This run uses the IHP SG13G2 PDK with a modified .lib file. The gates' delay, capacitance and power values were changed, so the results differ from those of the original IHP SG13G2. The other PDK files (.lef, .gds, wire RC) are unchanged.

===== src/rtl/ctrl_pkg.sv =====
// Shared definitions for the RV32I pipelined control unit.
// Holds the opcode and ALUOp encodings, the per-stage control bundles, their
// bubble values and the helpers that narrow a bundle as it moves down the pipe.
package ctrl_pkg;

  localparam logic [6:0] OPC_R      = 7'b0110011;
  localparam logic [6:0] OPC_LOAD   = 7'b0000011;
  localparam logic [6:0] OPC_IMM    = 7'b0010011;
  localparam logic [6:0] OPC_STORE  = 7'b0100011;
  localparam logic [6:0] OPC_JALR   = 7'b1100111;
  localparam logic [6:0] OPC_BRANCH = 7'b1100011;
  localparam logic [6:0] OPC_JAL    = 7'b1101111;
  localparam logic [6:0] OPC_LUI    = 7'b0110111;
  localparam logic [6:0] OPC_AUIPC  = 7'b0010111;

  localparam logic [1:0] ALUOP_ADD   = 2'b00;
  localparam logic [1:0] ALUOP_BR    = 2'b01;
  localparam logic [1:0] ALUOP_FUNCT = 2'b10;
  localparam logic [1:0] ALUOP_PASS  = 2'b11;

  // Full bundle produced by decode and held in ID/EX.
  typedef struct packed {
    logic       branch;
    logic       mem_read;
    logic       mem_to_reg;
    logic [1:0] alu_op;
    logic       mem_write;
    logic       alu_src;
    logic       reg_write;
    logic       jump;
  } ctrl_t;

  // Subset still needed once the instruction has left EX.
  typedef struct packed {
    logic mem_read;
    logic mem_write;
    logic reg_write;
    logic mem_to_reg;
  } mem_ctrl_t;

  // Subset still needed in WB.
  typedef struct packed {
    logic reg_write;
    logic mem_to_reg;
  } wb_ctrl_t;

  localparam ctrl_t     CTRL_BUBBLE = '0;
  localparam mem_ctrl_t MEM_BUBBLE  = '0;
  localparam wb_ctrl_t  WB_BUBBLE   = '0;

  function automatic ctrl_t ctrl_make(
    input logic       branch,
    input logic       mem_read,
    input logic       mem_to_reg,
    input logic [1:0] alu_op,
    input logic       mem_write,
    input logic       alu_src,
    input logic       reg_write,
    input logic       jump
  );
    ctrl_t c;
    c.branch     = branch;
    c.mem_read   = mem_read;
    c.mem_to_reg = mem_to_reg;
    c.alu_op     = alu_op;
    c.mem_write  = mem_write;
    c.alu_src    = alu_src;
    c.reg_write  = reg_write;
    c.jump       = jump;
    return c;
  endfunction

  function automatic mem_ctrl_t to_mem(input ctrl_t c);
    mem_ctrl_t m;
    m.mem_read   = c.mem_read;
    m.mem_write  = c.mem_write;
    m.reg_write  = c.reg_write;
    m.mem_to_reg = c.mem_to_reg;
    return m;
  endfunction

  function automatic wb_ctrl_t to_wb(input mem_ctrl_t m);
    wb_ctrl_t w;
    w.reg_write  = m.reg_write;
    w.mem_to_reg = m.mem_to_reg;
    return w;
  endfunction

endpackage


===== src/rtl/ctrl_decode.sv =====
// Combinational ID-stage opcode decoder.
// Ports:
//   valid_i    - ID holds a real instruction
//   opcode_i   - instr[6:0]
//   ctrl_o     - control bundle (all zero for invalid or unrecognised opcodes)
//   rs1_used_o - instruction reads rs1
//   rs2_used_o - instruction reads rs2
//   known_o    - valid and recognised (its rd field is meaningful)
//   illegal_o  - valid but unrecognised
module ctrl_decode
  import ctrl_pkg::*;
#(
  parameter bit EN_UTYPE = 1'b0
) (
  input  logic       valid_i,
  input  logic [6:0] opcode_i,
  output ctrl_t      ctrl_o,
  output logic       rs1_used_o,
  output logic       rs2_used_o,
  output logic       known_o,
  output logic       illegal_o
);

  ctrl_t ctl;
  logic  rs1_used;
  logic  rs2_used;
  logic  recognised;

  always_comb begin
    ctl        = CTRL_BUBBLE;
    rs1_used   = 1'b0;
    rs2_used   = 1'b0;
    recognised = 1'b1;
    case (opcode_i)
      OPC_R: begin
        ctl      = ctrl_make(1'b0, 1'b0, 1'b0, ALUOP_FUNCT, 1'b0, 1'b0, 1'b1, 1'b0);
        rs1_used = 1'b1;
        rs2_used = 1'b1;
      end
      OPC_LOAD: begin
        ctl      = ctrl_make(1'b0, 1'b1, 1'b1, ALUOP_ADD, 1'b0, 1'b1, 1'b1, 1'b0);
        rs1_used = 1'b1;
      end
      OPC_IMM: begin
        ctl      = ctrl_make(1'b0, 1'b0, 1'b0, ALUOP_FUNCT, 1'b0, 1'b1, 1'b1, 1'b0);
        rs1_used = 1'b1;
      end
      OPC_STORE: begin
        ctl      = ctrl_make(1'b0, 1'b0, 1'b0, ALUOP_ADD, 1'b1, 1'b1, 1'b0, 1'b0);
        rs1_used = 1'b1;
        rs2_used = 1'b1;
      end
      OPC_JALR: begin
        ctl      = ctrl_make(1'b0, 1'b0, 1'b0, ALUOP_PASS, 1'b0, 1'b1, 1'b1, 1'b1);
        rs1_used = 1'b1;
      end
      OPC_BRANCH: begin
        ctl      = ctrl_make(1'b1, 1'b0, 1'b0, ALUOP_BR, 1'b0, 1'b0, 1'b0, 1'b0);
        rs1_used = 1'b1;
        rs2_used = 1'b1;
      end
      // jal writes the link register and reads no source register.
      OPC_JAL: begin
        ctl = ctrl_make(1'b1, 1'b0, 1'b0, ALUOP_PASS, 1'b0, 1'b0, 1'b1, 1'b1);
      end
      OPC_LUI, OPC_AUIPC: begin
        if (EN_UTYPE) begin
          ctl = ctrl_make(1'b0, 1'b0, 1'b0, ALUOP_PASS, 1'b0, 1'b1, 1'b1, 1'b0);
        end else begin
          recognised = 1'b0;
        end
      end
      default: recognised = 1'b0;
    endcase

    // Invalid slots and unknown opcodes collapse to a bubble that reads nothing,
    // so they can never trigger a load-use stall.
    if (!valid_i || !recognised) begin
      ctl      = CTRL_BUBBLE;
      rs1_used = 1'b0;
      rs2_used = 1'b0;
    end
  end

  assign ctrl_o     = ctl;
  assign rs1_used_o = rs1_used;
  assign rs2_used_o = rs2_used;
  assign known_o    = valid_i && recognised;
  assign illegal_o  = valid_i && !recognised;

endmodule


===== src/rtl/control_pipe.sv =====
// Pipelined control unit for a 5-stage RV32I core.
// Decodes the ID opcode, carries the control bundle through ID/EX (p0),
// EX/MEM (p1) and MEM/WB (p2), detects load-use hazards and counts stalls.
// Ports:
//   clk, reset            - clock, synchronous active-high reset
//   id_valid, id_opcode   - ID instruction presence and opcode
//   id_rs1/rs2/rd         - ID register fields
//   stall_ext             - hold every stage register
//   flush                 - kill the instructions in ID and EX
//   hazard_stall          - load-use stall request to IF/ID
//   id_illegal            - valid but unrecognised opcode in ID
//   ex_* / mem_* / wb_*   - per-stage control and destination registers
//   stall_cnt             - saturating count of hazard-stall cycles
module control_pipe
  import ctrl_pkg::*;
#(
  parameter int REG_AW   = 5,
  parameter int ALUOP_W  = 2,
  parameter int EN_UTYPE = 0,
  parameter int CNT_W    = 16
) (
  input  logic               clk,
  input  logic               reset,
  input  logic               id_valid,
  input  logic [6:0]         id_opcode,
  input  logic [REG_AW-1:0]  id_rs1,
  input  logic [REG_AW-1:0]  id_rs2,
  input  logic [REG_AW-1:0]  id_rd,
  input  logic               stall_ext,
  input  logic               flush,
  output logic               hazard_stall,
  output logic               id_illegal,
  output logic [ALUOP_W-1:0] ex_alu_op,
  output logic               ex_alu_src,
  output logic               ex_branch,
  output logic               ex_jump,
  output logic               mem_read,
  output logic               mem_write,
  output logic               wb_reg_write,
  output logic               wb_mem_to_reg,
  output logic [REG_AW-1:0]  ex_rd,
  output logic [REG_AW-1:0]  mem_rd,
  output logic [REG_AW-1:0]  wb_rd,
  output logic               ex_reg_write,
  output logic               mem_reg_write,
  output logic [CNT_W-1:0]   stall_cnt
);

  ctrl_t id_ctl;
  logic  id_rs1_used;
  logic  id_rs2_used;
  logic  id_known;

  ctrl_decode #(
    .EN_UTYPE (EN_UTYPE != 0)
  ) u_decode (
    .valid_i    (id_valid),
    .opcode_i   (id_opcode),
    .ctrl_o     (id_ctl),
    .rs1_used_o (id_rs1_used),
    .rs2_used_o (id_rs2_used),
    .known_o    (id_known),
    .illegal_o  (id_illegal)
  );

  ctrl_t             ctl_p0_q, ctl_p0_d;
  logic [REG_AW-1:0] rd_p0_q,  rd_p0_d;
  mem_ctrl_t         ctl_p1_q, ctl_p1_d;
  logic [REG_AW-1:0] rd_p1_q,  rd_p1_d;
  wb_ctrl_t          ctl_p2_q, ctl_p2_d;
  logic [REG_AW-1:0] rd_p2_q,  rd_p2_d;
  logic [CNT_W-1:0]  cnt_q,    cnt_d;

  // A load to x0 never produces a value worth waiting for.
  logic ex_load_dst;
  assign ex_load_dst = ctl_p0_q.mem_read && (rd_p0_q != '0);

  assign hazard_stall = ex_load_dst && id_valid && !flush &&
                        ((id_rs1_used && (rd_p0_q == id_rs1)) ||
                         (id_rs2_used && (rd_p0_q == id_rs2)));

  always_comb begin
    ctl_p0_d = ctl_p0_q;
    rd_p0_d  = rd_p0_q;
    ctl_p1_d = ctl_p1_q;
    rd_p1_d  = rd_p1_q;
    ctl_p2_d = ctl_p2_q;
    rd_p2_d  = rd_p2_q;
    cnt_d    = cnt_q;

    if (flush) begin
      // Flush beats stall_ext: the older instruction in MEM still retires.
      ctl_p0_d = CTRL_BUBBLE;
      rd_p0_d  = '0;
      ctl_p1_d = MEM_BUBBLE;
      rd_p1_d  = '0;
      ctl_p2_d = to_wb(ctl_p1_q);
      rd_p2_d  = rd_p1_q;
    end else if (!stall_ext) begin
      ctl_p2_d = to_wb(ctl_p1_q);
      rd_p2_d  = rd_p1_q;
      ctl_p1_d = to_mem(ctl_p0_q);
      rd_p1_d  = rd_p0_q;
      if (hazard_stall) begin
        ctl_p0_d = CTRL_BUBBLE;
        rd_p0_d  = '0;
      end else begin
        ctl_p0_d = id_ctl;
        rd_p0_d  = id_known ? id_rd : '0;
      end
    end

    if (hazard_stall && !stall_ext && (cnt_q != '1)) begin
      cnt_d = cnt_q + CNT_W'(1);
    end
  end

  always_ff @(posedge clk) begin
    if (reset) begin
      ctl_p0_q <= CTRL_BUBBLE;
      rd_p0_q  <= '0;
      ctl_p1_q <= MEM_BUBBLE;
      rd_p1_q  <= '0;
      ctl_p2_q <= WB_BUBBLE;
      rd_p2_q  <= '0;
      cnt_q    <= '0;
    end else begin
      ctl_p0_q <= ctl_p0_d;
      rd_p0_q  <= rd_p0_d;
      ctl_p1_q <= ctl_p1_d;
      rd_p1_q  <= rd_p1_d;
      ctl_p2_q <= ctl_p2_d;
      rd_p2_q  <= rd_p2_d;
      cnt_q    <= cnt_d;
    end
  end

  // ---- EX stage outputs (from ID/EX) ----
  always_comb begin
    ex_alu_op      = '0;
    ex_alu_op[1:0] = ctl_p0_q.alu_op;
  end
  assign ex_alu_src    = ctl_p0_q.alu_src;
  assign ex_branch     = ctl_p0_q.branch;
  assign ex_jump       = ctl_p0_q.jump;
  assign ex_reg_write  = ctl_p0_q.reg_write;
  assign ex_rd         = rd_p0_q;

  // ---- MEM stage outputs (from EX/MEM) ----
  assign mem_read      = ctl_p1_q.mem_read;
  assign mem_write     = ctl_p1_q.mem_write;
  assign mem_reg_write = ctl_p1_q.reg_write;
  assign mem_rd        = rd_p1_q;

  // ---- WB stage outputs (from MEM/WB) ----
  assign wb_reg_write  = ctl_p2_q.reg_write;
  assign wb_mem_to_reg = ctl_p2_q.mem_to_reg;
  assign wb_rd         = rd_p2_q;

  assign stall_cnt     = cnt_q;

endmodule


===== config.mk =====
export PLATFORM = ihp-sg13g2
export DESIGN_NAME = control_pipe
export DESIGN_NICKNAME = d
export VERILOG_FILES = /design/src/rtl/ctrl_pkg.sv /design/src/rtl/ctrl_decode.sv /design/src/rtl/control_pipe.sv
export SDC_FILE = /design/constraint.sdc
export NUM_CORES = 1
export LEC_CHECK = 0
export BUFFER_PORTS_ARGS = -buffer_cell sg13g2_buf_2
export CORE_ASPECT_RATIO = 0.9
export CORE_MARGIN = 30
export CORE_UTILIZATION = 58
export DETAILED_ROUTE_END_ITERATION = 10
export LIB_FILES = /design/modified/sg13g2_stdcell_typ_1p20V_25C.lib
export PLACE_DENSITY = 0.87
export REMOVE_ABC_BUFFERS = 1
export SYNTH_ARGS = -nofsm -noshare
export SYNTH_HDL_FRONTEND = slang
export SYNTH_SLANG_ARGS = --single-unit

===== constraint.sdc =====
create_clock -name clk -period 2.9 [get_ports clk]
set_input_delay 0.145 -clock clk [delete_from_list [all_inputs] [get_ports clk]]
set_output_delay 0.145 -clock clk [all_outputs]
set_load 0.01 [all_outputs]

===== ihp-sg13g2_excerpts/config.mk =====
# From ihp-sg13g2/config.mk (excerpt)
# The design's config.mk overrides what is set with ?=.
export DONT_USE_CELLS += \
sg13g2_lgcp_1 \
sg13g2_sighold \
sg13g2_slgcp_1 \
sg13g2_dfrbp_2
export CORE_MARGIN ?= 17.5
export PLACE_DENSITY ?= 0.65
export MIN_ROUTING_LAYER    ?= Metal2
export MAX_ROUTING_LAYER    ?= Metal5

===== ihp-sg13g2_excerpts/tech.lef =====
# From ihp-sg13g2/lef/sg13g2_tech.lef (excerpt)
LAYER Metal1
  TYPE ROUTING ;
  DIRECTION HORIZONTAL ;
  PITCH 0.42 ;
  WIDTH 0.16 ;
END Metal1
LAYER Metal2
  TYPE ROUTING ;
  DIRECTION VERTICAL ;
  PITCH 0.48 ;
  WIDTH 0.20 ;
END Metal2
LAYER Metal3
  TYPE ROUTING ;
  DIRECTION HORIZONTAL ;
  PITCH 0.42 ;
  WIDTH 0.20 ;
END Metal3
LAYER Metal4
  TYPE ROUTING ;
  DIRECTION VERTICAL ;
  PITCH 0.48 ;
  WIDTH 0.20 ;
END Metal4
LAYER Metal5
  TYPE ROUTING ;
  DIRECTION HORIZONTAL ;
  PITCH 0.42 ;
  WIDTH 0.20 ;
END Metal5
# From ihp-sg13g2/lef/sg13g2_stdcell.lef (excerpt)
SITE CoreSite
  CLASS CORE ;
  SIZE 0.48 BY 3.78 ;
END CoreSite

===== ihp-sg13g2_excerpts/setRC.tcl =====
# From ihp-sg13g2/setRC.tcl (excerpt)
# kohm/um and pF/um, for estimates until the routed wires are extracted.
set_layer_rc -layer Metal2 -resistance 2.53519E-03 -capacitance 1.69121E-04
set_layer_rc -layer Metal3 -resistance 1.54329E-03 -capacitance 1.82832E-04
set_layer_rc -layer Metal4 -resistance 6.31424E-04 -capacitance 1.66454E-04
set_layer_rc -layer Metal5 -resistance 6.84051E-04 -capacitance 8.57431E-05
set_wire_rc -signal -resistance 2.07259E-03 -capacitance 1.73072E-04
set_wire_rc -clock -resistance 2.48603E-03 -capacitance 1.44812E-04

===== ihp-sg13g2_excerpts/modified/cells.lib =====
/* modified .lib (not the original values) */
/* An excerpt, not the whole library; the values are the modified ones that the flow read. Cells:
   for some kinds of gate, the type with the most total area after synthesis of run 1. It also
   covers part of the worst setup path after synthesis of run 1. Some of that path's arcs have their
   delay table, with only the index points near the path's slews and loads. Where several tables fit
   an arc's edges, the slowest sets its delay; tables that set no delay on this path are left out.
   The other tables are samples, cut to their first index points. Everything else is left out. */
/* /design/modified/sg13g2_stdcell_typ_1p20V_25C.lib (modified) */
library (sg13g2_stdcell_typ_1p20V_25C) {
  delay_model : table_lookup;
  capacitive_load_unit (1,pf);
  leakage_power_unit : "1pW";
  time_unit : "1ns";
  voltage_unit : "1V";
  input_threshold_pct_fall : 50;
  input_threshold_pct_rise : 50;
  nom_voltage : 1.2;
  output_threshold_pct_fall : 50;
  output_threshold_pct_rise : 50;
  slew_lower_threshold_pct_fall : 20;
  slew_lower_threshold_pct_rise : 20;
  slew_upper_threshold_pct_fall : 80;
  slew_upper_threshold_pct_rise : 80;
  power_lut_template (POWER_7x7ds1) {
    variable_1 : input_transition_time;
    variable_2 : total_output_net_capacitance;
  }
  lu_table_template (TIMING_DELAY_7x7ds1) {
    variable_1 : input_net_transition;
    variable_2 : total_output_net_capacitance;
  }
  power_lut_template (passive_POWER_7x1ds1) {
    variable_1 : input_transition_time;
  }
  cell (sg13g2_a21o_1) {
    area : 12.7008;
    pin (X) {
      direction : "output";
      function : "((A1*A2)+B1)";
      timing () {
        related_pin : "A1";
        timing_sense : positive_unate;
        timing_type : combinational;
        when : "!B1";
        cell_fall (TIMING_DELAY_7x7ds1) {
          index_1 ("0.0186, 0.0966, 0.174");
          index_2 ("0.001, 0.0234");
          values ( \
            "0.08835, 0.149443", \
            "0.117037, 0.178781", \
            "0.136323, 0.199758" \
          );
        }
      }
    }
    pin (A1) {
      direction : "input";
      capacitance : 0.00230994;
    }
    pin (A2) {
      direction : "input";
      capacitance : 0.00238624;
    }
    pin (B1) {
      direction : "input";
      capacitance : 0.00223689;
    }
  }
  cell (sg13g2_a21oi_1) {
    area : 9.072;
    cell_leakage_power : 111.043;
    pin (Y) {
      direction : "output";
      function : "!((A1*A2)+B1)";
      internal_power () {
        related_pin : "B1";
        rise_power (POWER_7x7ds1) {
          index_1 ("0.0186, 0.0966");
          index_2 ("0.001, 0.0234");
          values ( \
            "0.00295441, 0.00354387", \
            "0.0028761, 0.00321601" \
          );
        }
      }
    }
    pin (A1) {
      direction : "input";
      capacitance : 0.00256183;
    }
    pin (A2) {
      direction : "input";
      capacitance : 0.00259207;
    }
    pin (B1) {
      direction : "input";
      capacitance : 0.00244655;
    }
  }
  cell (sg13g2_and2_1) {
    area : 9.072;
    cell_leakage_power : 96.327;
    pin (X) {
      direction : "output";
      function : "(A*B)";
      timing () {
        related_pin : "A";
        timing_sense : positive_unate;
        timing_type : combinational;
        cell_rise (TIMING_DELAY_7x7ds1) {
          index_1 ("0.0186, 0.0966");
          index_2 ("0.001, 0.0234, 0.039");
          values ( \
            "0.0928165, 0.189115, 0.250299", \
            "0.137882, 0.235543, 0.296621" \
          );
        }
      }
    }
    pin (A) {
      direction : "input";
      capacitance : 0.00213575;
    }
    pin (B) {
      direction : "input";
      capacitance : 0.00213034;
    }
  }
  cell (sg13g2_buf_1) {
    area : 7.2576;
    cell_leakage_power : 126.865;
    pin (X) {
      direction : "output";
      function : "A";
    }
    pin (A) {
      direction : "input";
      capacitance : 0.00190125;
    }
  }
  cell (sg13g2_buf_16) {
    area : 45.36;
    pin (X) {
      direction : "output";
      function : "A";
      timing () {
        related_pin : "A";
        timing_sense : positive_unate;
        timing_type : combinational;
        cell_fall (TIMING_DELAY_7x7ds1) {
          index_1 ("0.0186, 0.0966");
          index_2 ("0.001, 0.3744, 0.624");
          values ( \
            "0.0486046, 0.0997612, 0.12729", \
            "0.0771209, 0.129274, 0.156735" \
          );
        }
      }
    }
    pin (A) {
      direction : "input";
      capacitance : 0.0143219;
    }
  }
  cell (sg13g2_dfrbpq_1) {
    area : 48.9888;
    cell_leakage_power : 561.568;
    pin (Q) {
      direction : "output";
      function : "IQ";
      timing () {
        related_pin : "CLK";
        timing_sense : non_unate;
        timing_type : rising_edge;
        cell_rise (TIMING_DELAY_7x7ds1) {
          index_1 ("0.0186, 0.0966");
          index_2 ("0.0234, 0.039");
          values ( \
            "0.254789, 0.304603", \
            "0.298657, 0.348604" \
          );
        }
      }
    }
    pin (CLK) {
      direction : "input";
      capacitance : 0.00216035;
      internal_power () {
        rise_power (passive_POWER_7x1ds1) {
          index_1 ("0.0186, 0.0966");
          values ( \
            "0.0115991, 0.0111935" \
          );
        }
      }
    }
    pin (D) {
      direction : "input";
      capacitance : 0.0011073;
    }
    pin (RESET_B) {
      direction : "input";
      capacitance : 0.00396759;
    }
    ff (IQ,IQN) {
      clear : "RESET_B'";
      clocked_on : "CLK";
      next_state : "D";
    }
  }
  cell (sg13g2_inv_1) {
    area : 5.4432;
    cell_leakage_power : 47.2524;
    pin (Y) {
      direction : "output";
      function : "!(A)";
      timing () {
        related_pin : "A";
        timing_sense : negative_unate;
        timing_type : combinational;
        cell_rise (TIMING_DELAY_7x7ds1) {
          index_1 ("0.0186, 0.0966, 0.174");
          index_2 ("0.001, 0.0234, 0.039");
          values ( \
            "0.0172743, 0.0713134, 0.107635", \
            "0.0334601, 0.106998, 0.144767", \
            "0.0415458, 0.135265, 0.177439" \
          );
        }
      }
    }
    pin (A) {
      direction : "input";
      capacitance : 0.00321154;
    }
  }
  cell (sg13g2_mux2_1) {
    area : 18.144;
    cell_leakage_power : 268.51;
    pin (X) {
      direction : "output";
      function : "(!S*A0)+(S*A1)";
      timing () {
        related_pin : "S";
        timing_sense : negative_unate;
        timing_type : combinational;
        when : "(A0 * !A1)";
        cell_fall (TIMING_DELAY_7x7ds1) {
          index_1 ("0.0186, 0.0966, 0.174");
          index_2 ("0.001, 0.0234");
          values ( \
            "0.180189, 0.266089", \
            "0.22359, 0.309396", \
            "0.251246, 0.336899" \
          );
        }
      }
    }
    pin (A0) {
      direction : "input";
      capacitance : 0.00216883;
    }
    pin (A1) {
      direction : "input";
      capacitance : 0.00225;
    }
    pin (S) {
      direction : "input";
      capacitance : 0.00393924;
    }
  }
  cell (sg13g2_nand2_1) {
    area : 7.2576;
    cell_leakage_power : 102.369;
    pin (Y) {
      direction : "output";
      function : "!(A*B)";
      internal_power () {
        related_pin : "B";
        rise_power (POWER_7x7ds1) {
          index_1 ("0.0186, 0.0966, 0.174");
          index_2 ("0.001, 0.0234");
          values ( \
            "0.00201406, 0.00216639", \
            "0.00185655, 0.00202584", \
            "0.00197667, 0.00196217" \
          );
        }
      }
    }
    pin (A) {
      direction : "input";
      capacitance : 0.00265506;
    }
    pin (B) {
      direction : "input";
      capacitance : 0.00273987;
    }
  }
  cell (sg13g2_nand3_1) {
    area : 9.072;
    pin (Y) {
      direction : "output";
      function : "!(A*B*C)";
      timing () {
        related_pin : "C";
        timing_sense : negative_unate;
        timing_type : combinational;
        cell_fall (TIMING_DELAY_7x7ds1) {
          index_1 ("0.0966, 0.174, 0.3294");
          index_2 ("0.001, 0.0234");
          values ( \
            "0.082064, 0.221525", \
            "0.0988901, 0.247681", \
            "0.122017, 0.292475" \
          );
        }
      }
    }
    pin (A) {
      direction : "input";
      capacitance : 0.00264939;
    }
    pin (B) {
      direction : "input";
      capacitance : 0.00276873;
    }
    pin (C) {
      direction : "input";
      capacitance : 0.00274084;
    }
  }
  cell (sg13g2_nor2_1) {
    area : 7.2576;
    cell_leakage_power : 99.5082;
    pin (Y) {
      direction : "output";
      function : "!(A+B)";
    }
    pin (A) {
      direction : "input";
      capacitance : 0.00331434;
    }
    pin (B) {
      direction : "input";
      capacitance : 0.00318178;
    }
  }
  cell (sg13g2_nor4_2) {
    area : 21.7728;
    pin (Y) {
      direction : "output";
      function : "!(A+B+C+D)";
      timing () {
        related_pin : "B";
        timing_sense : negative_unate;
        timing_type : combinational;
        cell_rise (TIMING_DELAY_7x7ds1) {
          index_1 ("0.0186, 0.0966, 0.174");
          index_2 ("0.001, 0.0468, 0.078");
          values ( \
            "0.12449, 0.446015, 0.661896", \
            "0.154173, 0.477252, 0.693565", \
            "0.173492, 0.502096, 0.718867" \
          );
        }
      }
    }
    pin (A) {
      direction : "input";
      capacitance : 0.00627718;
    }
    pin (B) {
      direction : "input";
      capacitance : 0.0062317;
    }
    pin (C) {
      direction : "input";
      capacitance : 0.00618255;
    }
    pin (D) {
      direction : "input";
      capacitance : 0.00603203;
    }
  }
  cell (sg13g2_o21ai_1) {
    area : 9.072;
    cell_leakage_power : 111.443;
    pin (Y) {
      direction : "output";
      function : "!((A1+A2)*B1)";
      timing () {
        related_pin : "A1";
        timing_sense : negative_unate;
        timing_type : combinational;
        cell_rise (TIMING_DELAY_7x7ds1) {
          index_1 ("0.0186, 0.0966, 0.174");
          index_2 ("0.001, 0.0234");
          values ( \
            "0.0715204, 0.239281", \
            "0.102023, 0.273954", \
            "0.121856, 0.303629" \
          );
        }
      }
    }
    pin (A1) {
      direction : "input";
      capacitance : 0.00300068;
    }
    pin (A2) {
      direction : "input";
      capacitance : 0.00297313;
    }
    pin (B1) {
      direction : "input";
      capacitance : 0.00285657;
    }
  }
  cell (sg13g2_or3_1) {
    area : 12.7008;
    cell_leakage_power : 131.677;
    pin (X) {
      direction : "output";
      function : "(A+B+C)";
    }
    pin (A) {
      direction : "input";
      capacitance : 0.00225698;
    }
    pin (B) {
      direction : "input";
      capacitance : 0.00219904;
    }
    pin (C) {
      direction : "input";
      capacitance : 0.00209068;
    }
  }
  cell (sg13g2_or4_1) {
    area : 14.5152;
    pin (X) {
      direction : "output";
      function : "(A+B+C+D)";
      timing () {
        related_pin : "A";
        timing_sense : positive_unate;
        timing_type : combinational;
        cell_fall (TIMING_DELAY_7x7ds1) {
          index_1 ("0.0186, 0.0966");
          index_2 ("0.001, 0.0234, 0.039");
          values ( \
            "0.264581, 0.388075, 0.446384", \
            "0.301764, 0.425228, 0.484558" \
          );
        }
      }
    }
    pin (A) {
      direction : "input";
      capacitance : 0.00225143;
    }
    pin (B) {
      direction : "input";
      capacitance : 0.00217252;
    }
    pin (C) {
      direction : "input";
      capacitance : 0.00214402;
    }
    pin (D) {
      direction : "input";
      capacitance : 0.00207259;
    }
  }
  cell (sg13g2_tiehi) {
    area : 7.2576;
    cell_leakage_power : 67.9373;
    pin (L_HI) {
      direction : "output";
      function : "1";
    }
  }
  cell (sg13g2_xnor2_1) {
    area : 14.5152;
    cell_leakage_power : 134.389;
    pin (Y) {
      direction : "output";
      function : "!(A^B)";
      timing () {
        related_pin : "A";
        timing_sense : positive_unate;
        timing_type : combinational;
        when : "B";
        cell_rise (TIMING_DELAY_7x7ds1) {
          index_1 ("0.0966, 0.174");
          index_2 ("0.001, 0.0234");
          values ( \
            "0.125731, 0.209176", \
            "0.151377, 0.236167" \
          );
        }
      }
    }
    pin (A) {
      direction : "input";
      capacitance : 0.00455365;
    }
    pin (B) {
      direction : "input";
      capacitance : 0.00412153;
    }
  }
}

The following results are with the modified .lib, not the original.
=== Word level (Yosys, flattened, before mapping) ===
Cells that the tools add are included.

* Add/subtract/negate cells: 1
* Equal/unequal tests: 11
* Multiplexer cells: 14
* Reductions and logical operators: 21

{| class="wikitable"
|+ Operators by type and width
! kind !! count
|-
| case mux 9 bit (7 select lines) || 1
|-
| == test 7 bit (second input constant) || 3
|-
| 2-to-1 mux 5 bit || 4
|-
| 2-to-1 mux 9 bit || 2
|-
| adder 16 x 1 -> 16 bit (second input constant) || 1
|-
| inequality test 16 bit (second input constant) || 1
|-
| == test 7 x 6 -> 1 bit (second input constant) || 2
|-
| == test 5 bit || 2
|-
| logical AND 1 bit || 10
|-
| == test 7 x 2 -> 1 bit (second input constant) || 1
|-
| == test 7 x 5 -> 1 bit (second input constant) || 1
|-
| OR reduction 7 bit || 1
|-
| OR reduction 6 bit || 1
|-
| 2-to-1 mux 1 bit || 5
|-
| nonzero test 5 bit || 1
|-
| zero test 1 bit || 4
|-
| 2-to-1 mux 2 bit || 2
|-
| OR reduction 3 bit || 1
|-
| logical OR 1 bit || 2
|-
| inequality test 2 x 1 -> 1 bit (second input constant) || 1
|-
| OR reduction 2 bit || 1
|}

* Register bits after elaboration: 46
* Input port bits: 27
* Output and inout port bits: 44
* Logic and storage cells: 65

=== Logic depth before layout (Yosys ltp) ===
Gate-level depths: netlist of run 1.

* Word-level depth: 11
* Mapped depth: 9
* Gate-level depth less buffers: 7

=== By module ===
A second synthesis of run 1 with hierarchy kept.

* Cell total of the unflattened synthesis: 301
* Area total of the unflattened synthesis: 4697.4 µm²

{| class="wikitable"
|+ Modules (own cells, without submodules)
! module !! times used !! cells an instance !! area an instance (µm²) !! sequential area each (µm²)
|-
| control_pipe || 1 || 268 || 4360.0 || 2253.5
|-
| ctrl_decode || 1 || 33 || 337.5 || 0.0
|}

=== Worst setup path after synthesis of run 1 ===
OpenSTA, ideal clock, no wires.

* Path kind: register -> register
* Start point: register rd_p0_q[1] (netlist: ex_rd[1])
* End point: register cnt_q[9] (netlist: stall_cnt[9])
* Setup time: 0.144 ns
* Data arrival time: 1.421 ns
* Required time: 2.756 ns
* Setup slack: 1.336 ns
* Cell stages (with the launch flop): 9
* Path buffers: 2
* Period minus slack after synthesis: 1.564 ns
* Path through: dfrbpq_1 xnor2_1 nand3_1 or4_1 a21o_1 buf_8 buf_16 nor4_2 mux2_1

* Word-level cells in the longest chain between the ends: 7
* Elaborated cells on any way between the ends: 12
* Classes of those cells: 2 x eq/ne; 10 x reduce/logical

{| class="wikitable"
|+ RTL lines
! element !! RTL line !! source
|-
| start: declaration || control_pipe.sv:67 || <nowiki>logic [REG_AW-1:0] rd_p0_q, rd_p0_d;</nowiki>
|-
| start signal: assignment || control_pipe.sv:129 || <nowiki>rd_p0_q <= rd_p0_d;</nowiki>
|-
| nonzero test 5 bit || control_pipe.sv:76 || <nowiki>assign ex_load_dst = ctl_p0_q.mem_read && (rd_p0_q != '0);</nowiki>
|-
| logical AND 1 bit || control_pipe.sv:76 ||
|-
| logical AND 1 bit (2 in series) || control_pipe.sv:78 || <nowiki>assign hazard_stall = ex_load_dst && id_valid && !flush &&</nowiki>
|-
| logical AND 1 bit (*) || control_pipe.sv:78 ||
|-
| logical AND 1 bit (*) (2 in series) || control_pipe.sv:113 || <nowiki>if (hazard_stall && !stall_ext && (cnt_q != '1)) begin</nowiki>
|-
| end signal: assignment || control_pipe.sv:134 || <nowiki>cnt_q <= cnt_d;</nowiki>
|-
| end: declaration || control_pipe.sv:72 || <nowiki>logic [CNT_W-1:0] cnt_q, cnt_d;</nowiki>
|}

Mark *: on every way between the ends. The rest lies on a longest branch, timed or not.
A chain may end at the register's enable or synchronous reset.

=== Worst setup path after layout of run 1 ===
* Start point: register rd_p0_q[2] (netlist: ex_rd[2])
* End point: register cnt_q[8] (netlist: stall_cnt[8])

Same word-level chain as after synthesis.

=== Use of the excerpt's cells after synthesis of run 1 ===
{| class="wikitable"
|+ Cells by type
! library cell !! count !! area of all instances (µm²)
|-
| dfrbpq_1 || 44 || 2155.5
|-
| nand2_1 || 58 || 420.9
|-
| a21oi_1 || 24 || 217.7
|-
| mux2_1 || 10 || 181.4
|-
| nor2_1 || 20 || 145.2
|-
| o21ai_1 || 16 || 145.2
|-
| inv_1 || 18 || 98.0
|-
| buf_1 || 10 || 72.6
|-
| nand3_1 || 8 || 72.6
|-
| xnor2_1 || 5 || 72.6
|-
| and2_1 || 5 || 45.4
|-
| buf_16 || 1 || 45.4
|-
| nor4_2 || 2 || 43.5
|-
| or3_1 || 3 || 38.1
|-
| or4_1 || 2 || 29.0
|-
| a21o_1 || 1 || 12.7
|-
| tiehi || 1 || 7.3
|-
| other types (17) || 59 || 667.7
|-
| all cells || 287 || 4470.7
|}

=== Cell delays on the worst setup path before layout of run 1 ===
OpenSTA, ideal clock, no wires.

* Path kind: register -> register
* Clock arrival at the launching flip-flop: 0.0000 ns

{| class="wikitable"
|+ Arcs
! library cell !! timing arc !! transitions !! input slew (ns) !! load (pF) !! cell delay (ns) !! output arrival (ns)
|-
| dfrbpq_1 || CLK to Q || rise to rise || 0.0000 || 0.0281 || 0.2593 || 0.2593
|-
| xnor2_1 || A to Y || rise to rise || 0.1402 || 0.0057 || 0.1578 || 0.4172
|-
| nand3_1 || C to Y || rise to fall || 0.1062 || 0.0022 || 0.0919 || 0.5091
|-
| or4_1 || A to X || fall to fall || 0.0580 || 0.0023 || 0.2906 || 0.7997
|-
| a21o_1 || A1 to X || fall to fall || 0.0576 || 0.0071 || 0.1194 || 0.9191
|-
| buf_8 || A to X || fall to fall || 0.0381 || 0.0487 || 0.0687 || 0.9878
|-
| buf_16 || A to X || fall to fall || 0.0263 || 0.0314 || 0.0556 || 1.0434
|-
| nor4_2 || B to Y || fall to rise || 0.0170 || 0.0040 || 0.1448 || 1.1881
|-
| mux2_1 || S to X || rise to fall || 0.1212 || 0.0011 || 0.2328 || 1.4210
|}

* Data arrival time: 1.4210 ns
* Required time: 2.7565 ns
* Setup slack: 1.3355 ns

The following results are with the modified .lib, not the original.
==> results of run 1 <==
worst reg2reg max path, stage delays in order (launching register included):
cell and delay (ns):
dfrbpq_1 0.29, xnor2_1 0.17, nand3_1 0.09, or4_1 0.30
a21o_1 0.20, buf_1 0.17, nor3_1 0.25, mux2_1 0.28
through the flow:
step | instance area (µm²) | worst slack [ns] | utilization, % | cells
final | 5490 | 1.02 | 75.0 | 409
after detailed placement | 5320 | 1.01 | 72.7 | 396
after global placement | 5320 | 1.10 | 72.7 | 396
after CTS | 5490 | 1.03 | 75.0 | 409
after global routing | 5490 | 0.890 | 75.0 | 409
after floorplan | 4610 | 1.22 | - | 316
routing by layer:
layer   part of all wire [%]  track usage, %
Metal4                   1.5               0
Metal2                    55            16.5
Metal5                     0               0
Metal3                    43            9.87
final timing paths:
| kind | from | to |
|---|---|---|
| worst max register to register | ex_rd[2] | stall_cnt[8] |
| worst min register to register | wb_rd[4] | wb_rd[4] |
| worst max-delay path | ex_rd[2] | stall_cnt[8] |
| worst min-delay path | id_rd[4] | ex_rd[4] |
power breakdown:
group          total (mW)  internal (mW)  switching [mW]
logic              0.0572         0.0238          0.0334
clock network       0.302          0.184           0.118
registers           0.863          0.863        0.000321
total                1.22           1.07           0.152
layout make-up:
class / instances / share of cell area, %
inverters: 19 / 2.12
clock buffers: 13 / 3.04
tie cells: 44 / 5.82
multi-input cells: 209 / 36.8
repair buffers: 80 / 12.9
flip-flops and latches: 44 / 39.3
cell usage after synthesis:
library cell,instances,share of area (%)
and2_2,1,0.24
nand2b_1,3,0.61
a21oi_1,24,4.9
mux2_1,10,4.1
a221oi_1,2,0.65
dlygate4sd2_1,1,0.32
o21ai_1,16,3.2
buf_4,1,0.32
buf_1,10,1.6
or3_1,3,0.85
or2_1,1,0.20
inv_1,18,2.2
nor2_1,20,3.2
and4_1,1,0.32
nand2b_2,1,0.32
dfrbpq_1,44,48
buf_8,1,0.53
nand3b_1,5,1.4
xor2_1,5,1.6
nand3_1,8,1.6
nor4_1,7,1.7
inv_8,1,0.41
nand4_1,5,1.2
nor2b_1,10,2.0
tiehi,1,0.16
nor4_2,2,0.97
and3_1,2,0.57
buf_16,1,1.0
a21o_1,1,0.28
nand2_1,58,9.4
and2_1,5,1.0
or4_1,2,0.65
xnor2_1,5,1.6
nor3_1,12,2.4
cell families after synthesis:
kind of cell / synth area share (%)
buffers and inverters: 6.41
multiplexers: 4.06
XOR/XNOR: 3.25
AND/OR/NAND/NOR: 28.9
other: 0.162
AO/OA/AOI/OAI: 9.05
flip-flops: 48.2
==> results.toml, run 1 <==
[cells_and_area]
nFillCells = 336
nNetsFinal = 434
syn_to_final_growth_pct = 22.7
drive_gt1_share_pct = 21.5
diodes = 0
seqCellArea_um2 = 2160
multi_input_area_um2 = 2020
largest_reg_flops = 16
final_cell_mix = "buf_2, nand2_1, dfrbpq_1, tiehi, a21oi_1"
final_common_cell = "buf_2"

[logic_synthesis]
synth.cell_area_um2 = 4470
avgSynthCellArea_um2 = 15.6
seq_area_frac_synth_pct = 48.2
yosys_warnings = 1
synth_cell_types = 34
synthCells = 287
ys_seq_elements = 44

[die]
die_area_um2 = 21900
initial_core_util_pct = 61.1
coreArea_um2 = 7320
rows = 21
die_width_um = 153
nWellTaps = 0
die_h_um = 143
io_pins = 71

[flow_run]
maxCapViolCount = 0

[clocking]
path_clk_slew_ns = 0.03
cts_max_level = 3
ctsResizeCount = 0
cts_setup_buffers = 0
cts_sinks = 44
cts-hold-fix-buffers = 0
clock_path_buffers = 2
clockRootBuffer = "buf_4"
cts_buffers = 9
tritoncts = "built"
insertion_delay_ns = 0.17

[sta]
drv_fanout = 0
setup-violations-final = 0
rsz0062_at_grt = "false"
finalCriticalPeriod_ns = 1.88
worst_pin_slew_ns = 0.331
hold_violations = 0
whs_ns = 0.136
fmax_ghz = 0.531
drv_slew = 0
setup_tns_ns = 0
relSlewSlack_pct = 86.8
period_share_pct = 65.0
fin_skew_ns = 0.00467

[routing]
route.metal3.wl_um = 4360
drtPass1Iterations = 4
avgViaCountPerCell = 5.55
wl_metal2_um = 5510
wl_um = 10000
ant_nets = 0
dr_wl_metal4_um = 154
drc = 0
routedWlPerCell_um = 24.5
vias = 2269
drtIter0Drc = 159

[grt]
grt_overflow = 0
grt_pass1_vias = 2345
grtUsageTotal_pct = 6.38
grt_max_degree = 9
grt_pass1_wl_um = 15500
grt_antenna_before_repair = 0

[worst_setup_path]
crit_cells = 7
critPathLaunchType = "register"
endpoint_kind = "register"
crit_arrival_ns = 1.91
path_cells = "xnor2_1 -> nand3_1 -> or4_1 -> a21o_1 -> buf_1 -> nor3_1 -> mux2_1"
crit_path_max_fanout = 8
r2r_slack_ns = 1.02
crit_family = "simple AND/OR/NAND/NOR gates"
worst_ep_required_time_ns = 2.92
worst-setup-path-type = "register to register"
cp_slowest_cell = "or4_1"
cp.buffers_inverters = 1
critical_path.max_stage_delay_ns = 0.30
rr_worst_depth = 7

[place]
port_buffers = 70
hpwl_um = 8240
place_congestion = 0.552

[min_path]
hold_class = "input port to register"
hold_depth = 3

[run_status]
outcome = "complete, no violations"

[power_and_ir_drop]
power_mw = 1.22
leakage_nw = 161
peakVddDrop_uv = 2400
pwr_density_cell_nw_per_um2 = 223
No activity file was read; power rests on OpenSTA's default activity.
==> inputs of run 2 (changes only) <==
--- a/config.mk
+++ b/config.mk
@@ -8,10 +8,10 @@
 export BUFFER_PORTS_ARGS = -buffer_cell sg13g2_buf_2
 export CORE_ASPECT_RATIO = 0.9
 export CORE_MARGIN = 30
-export CORE_UTILIZATION = 58
+export CORE_UTILIZATION = 54
 export DETAILED_ROUTE_END_ITERATION = 10
 export LIB_FILES = /design/modified/sg13g2_stdcell_typ_1p20V_25C.lib
-export PLACE_DENSITY = 0.87
+export PLACE_DENSITY = 0.82
 export REMOVE_ABC_BUFFERS = 1
 export SYNTH_ARGS = -nofsm -noshare
 export SYNTH_HDL_FRONTEND = slang
==> constraint.sdc (replaced) <==
create_clock -name clk -period 1.84 [get_ports clk]
set_input_delay 0.092 -clock clk [delete_from_list [all_inputs] [get_ports clk]]
set_output_delay 0.092 -clock clk [all_outputs]
set_load 0.01 [all_outputs]
The following results are with the modified .lib, not the original.
==> results.toml, run 2 (synthesized netlist as in run 1, its figures left out) <==
[run_status]
outcome = "complete, no violations"

[place]
place_congestion = 0.517
hpwl_um = 8270
port_buffers = 70
placed_area_um2 = 5370

[sta]
period_share_pct = 96.2
setup_tns_ns = 0
setup-violations-final = 0
whs_ns = 0.0861
drv_slew = 0
relSlewSlack_pct = 87.7
fin_skew_ns = 0.00649
worst_pin_slew_ns = 0.308
drv_fanout = 0
hold_violations = 0
fmax_ghz = 0.565
finalCriticalPeriod_ns = 1.77
rsz0062_at_grt = "false"

[die]
die_h_um = 146
nWellTaps = 0
io_pins = 71
die_width_um = 156
die_area_um2 = 22800
rows = 22
coreArea_um2 = 7940
initial_core_util_pct = 56.3

[power_and_ir_drop]
p_sw_share_pct = 12.5
peakVddDrop_uv = 4740
p_int_mw = 1.69
p_clk_share_pct = 24.8
power_mw = 1.93
pwr_density_cell_nw_per_um2 = 348
seqPwrFrac_pct = 70.5
power.share.combinational_pct = 4.7
power.switching_uw = 242
leakage_nw = 199

[worst_setup_path]
rr_worst_depth = 8
worst_ep_required_time_ns = 1.86
critPathLaunchType = "register"
worst-setup-path-type = "register to register"
endpoint_kind = "register"
crit_path_max_fanout = 6
crit_arrival_ns = 1.79

[routing]
drtIter0Drc = 190
drtPass1Iterations = 4
avgViaCountPerCell = 5.44
routedWlPerCell_um = 23.9
drc = 0
wl_um = 9950
ant_nets = 0
vias = 2265

[grt]
grt_pass1_vias = 2333
grt_overflow = 0
grt_antenna_before_repair = 0
grt_pass1_wl_um = 15200
use_metal2_pct = 15.1
use_metal3_pct = 9.17
grt_max_degree = 9
grt_util_metal4_pct = 0
gr-max-usage-layer = "Metal2"
grtUsageTotal_pct = 5.92

[clocking]
cts_max_level = 3
path_clk_slew_ns = 0.04
cts_sinks = 44
cts_buffers = 9
tritoncts = "built"
clockRootBuffer = "buf_4"
clock_path_buffers = 2
insertion_delay_ns = 0.16

[min_path]
hold_class = "input port to register"
hold_depth = 3

[flow_run]
maxCapViolCount = 0

[cells_and_area]
nNetsFinal = 441
largest_reg_flops = 16
final_common_cell = "buf_2"
nFillCells = 397
diodes = 0
syn_to_final_growth_pct = 23.9
fin_util_pct = 69.7
drive_gt1_share_pct = 21.4
final_cell_area_um2 = 5540
final_cell_mix = "buf_2, nand2_1, dfrbpq_1, tiehi, a21oi_1"
run 2: cell count changes in the layout (fill, tap and decap cells not counted):
| cell | before | now |
|---|---|---|
| buf_1 | 10 | 16 |
| buf_2 | 74 | 75 |
run 2: layout make-up:
| class | count | area [µm²] | share of cell area, % |
|---|---|---|---|
| inverters | 19 | 116 | 2.10 |
| tie cells | 44 | 319 | 5.76 |
| multi-input cells | 209 | 2020 | 36.5 |
| repair buffers | 87 | 760 | 13.7 |
| clock buffers | 13 | 167 | 3.01 |
| flip-flops and latches | 44 | 2160 | 38.9 |
run 2: worst max-delay path, stage by stage (launching register included):
cell      delay, ns
dfrbpq_1       0.29
xnor2_1        0.16
nand3_1        0.10
or4_1          0.30
a21o_1         0.17
buf_2          0.12
buf_1          0.09
nor3_1         0.15
mux2_1         0.25
run 2: timing repair:
action,4_1_cts,5_1_grt
hold buffers,0,0
gates resized for setup,0,0
setup buffers,0,1
setup endpoints to repair,0,1
run 2: final timing paths:
kind                 from            to  slack (ns)
max              ex_rd[0]  stall_cnt[4]        0.07
min              id_rd[4]      ex_rd[4]        0.09
max reg2reg      ex_rd[0]  stall_cnt[4]        0.07
min reg2reg  wb_reg_write  wb_reg_write        0.32
run 2: metrics by stage:
step	setup WS [ns]	cells
CTS	0.0866	415
global placement	0.160	402
global route	0.00609	416
detailed placement	0.0997	402
floorplan	0.161	316
finish	0.0691	416
run 2: power by group through the flow:
stage / registers, mW / logic [mW] / clock network, mW
floorplan: 1.37 / 0.0368 / 0
global placement: 1.37 / 0.0862 / 0
detailed placement: 1.37 / 0.0871 / 0
CTS: 1.36 / 0.0876 / 0.492
global route: 1.36 / 0.100 / 0.528
finish: 1.36 / 0.0908 / 0.479
run 2: routing by layer:
layer   up-vias  wire, µm
Metal5        -         0
Metal4        0       222
Metal3       55      4340
Metal2     1004      5390
Metal1     1206         -
==> inputs of run 3 (changes only) <==
--- a/config.mk
+++ b/config.mk
@@ -6,12 +6,14 @@
 export NUM_CORES = 1
 export LEC_CHECK = 0
 export BUFFER_PORTS_ARGS = -buffer_cell sg13g2_buf_2
+export CELL_PAD_IN_SITES_DETAIL_PLACEMENT = 0
+export CELL_PAD_IN_SITES_GLOBAL_PLACEMENT = 1
 export CORE_ASPECT_RATIO = 0.9
 export CORE_MARGIN = 30
-export CORE_UTILIZATION = 54
+export CORE_UTILIZATION = 42
 export DETAILED_ROUTE_END_ITERATION = 10
 export LIB_FILES = /design/modified/sg13g2_stdcell_typ_1p20V_25C.lib
-export PLACE_DENSITY = 0.82
+export PLACE_DENSITY_LB_ADDON = 0.1
 export REMOVE_ABC_BUFFERS = 1
 export SYNTH_ARGS = -nofsm -noshare
 export SYNTH_HDL_FRONTEND = slang
The following results are with the modified .lib, not the original.
==> results.toml, run 3 (synthesized netlist as in run 1, its figures left out) <==
[routing]
avgViaCountPerCell = 5.17
wl_um = 10100
drtIter0Drc = 78
routedWlPerCell_um = 24.3
drtPass1Iterations = 4
vias = 2155
drc = 0
ant_nets = 0

[clocking]
ctsResizeCount = 0
cts_sinks = 44
cts-hold-fix-buffers = 0
path_clk_slew_ns = 0.03
insertion_delay_ns = 0.16
cts_buffers = 9
cts_setup_buffers = 0
clock_path_buffers = 2
tritoncts = "built"
cts_max_level = 3
clockRootBuffer = "buf_4"

[cells_and_area]
final_common_cell = "buf_2"
drive_gt1_share_pct = 21.3
nNetsFinal = 442
diodes = 0
final_cell_area_um2 = 5550
final_cell_mix = "buf_2, nand2_1, dfrbpq_1, tiehi, a21oi_1"
largest_reg_flops = 16
syn_to_final_growth_pct = 24.1

[sta]
relSlewSlack_pct = 88.1
setup_tns_ns = 0
hold_violations = 0
whs_ns = 0.0847
period_share_pct = 93.8
worst_pin_slew_ns = 0.298
fmax_ghz = 0.579
drv_slew = 0
rsz0062_at_grt = "false"
drv_fanout = 0
setup-violations-final = 0
fin_skew_ns = 0.00306
finalCriticalPeriod_ns = 1.73

[worst_setup_path]
r2r_start = "ex_rd[0]"
crit_arrival_ns = 1.75
worstSetupEndpoint = "stall_cnt[1]"
endpoint_kind = "register"
r2r_slack_ns = 0.11
crit_start = "ex_rd[0]"
r2r_end = "stall_cnt[1]"
rr_worst_depth = 8
critPathLaunchType = "register"
crit_path_max_fanout = 7
worst_ep_required_time_ns = 1.87
worst-setup-path-type = "register to register"

[grt]
grt_pass1_vias = 2242
grt_antenna_before_repair = 0
grt_max_degree = 9
grtUsageTotal_pct = 5.16
grt_pass1_wl_um = 15100
grt_overflow = 0

[place]
place_congestion = 0.524
hpwl_um = 8440
placed_area_um2 = 5380
port_buffers = 70

[die]
die_area_um2 = 26600
initial_core_util_pct = 43.6
rows = 25
io_pins = 71
die_h_um = 158
nWellTaps = 0
coreArea_um2 = 10300
die_width_um = 169

[power_and_ir_drop]
peakVddDrop_uv = 7820
pwr_density_cell_nw_per_um2 = 349
leakage_nw = 352

[flow_run]
maxCapViolCount = 0

[min_path]
hold_class = "input port to register"

[run_status]
outcome = "complete, no violations"
[run 3: cell count changes in the layout (fill, tap and decap cells not counted)]
cell,before,now
buf_1,16,17
[run 3: worst max-delay path, cell delays in order, from the launching register on]
cell      delay [ns]
dfrbpq_1        0.29
xnor2_1         0.17
nand3_1         0.10
or4_1           0.30
a21o_1          0.16
buf_2           0.12
inv_8           0.03
and4_1          0.21
mux2_1          0.21
[run 3: worst min-delay path by stage]
stage               startpoint       endpoint  slack, ns  depth (start not counted)
detailed placement    id_rd[4]       ex_rd[4]       0.25                          3
global route          id_rd[4]       ex_rd[4]       0.07                          3
global placement      id_rd[1]       ex_rd[1]       0.25                          3
floorplan                reset  stall_cnt[12]       0.15                          1
CTS                   id_rd[4]       ex_rd[4]       0.07                          3
finish                id_rd[1]       ex_rd[1]       0.08                          3
[run 3: final cells by class]
class,count,area [µm²]
Clock buffer,13,167
Multi-Input combinational cell,209,2020
Timing Repair Buffer,88,767
Sequential cell,44,2160
Tie cell,44,319
Inverter,19,116
Fill cell,638,4700
[run 3: routing by layer]
metal | vias up | track usage, % | routed length [µm]
Metal3 | 16 | 8.77 | 4670
Metal5 | - | 0 | 0
Metal1 | 1214 | - | -
Metal2 | 925 | 12.3 | 5400
Metal4 | 0 | 0 | 61
[run 3: metrics by stage]
| stage | std cells | utilization [%] | worst slack [ns] | power (mW) |
|---|---|---|---|---|
| 6_report | 417 | 54.1 | 0.114 | 1.93 |
| 5_1_grt | 417 | 54.1 | 0.0160 | 2.00 |
| 4_1_cts | 417 | 54.1 | 0.110 | 1.95 |
| 3_5_place_dp | 404 | 52.5 | 0.119 | 1.46 |
| 3_3_place_gp | 404 | 52.5 | 0.173 | 1.46 |
| 2_1_floorplan | 316 | - | 0.161 | 1.41 |
[run 3: where the power goes]
group	internal, mW	switching [mW]
Combinational	0.0386	0.0518
Sequential	1.36	0.000396
Clock	0.290	0.193
Total	1.69	0.245
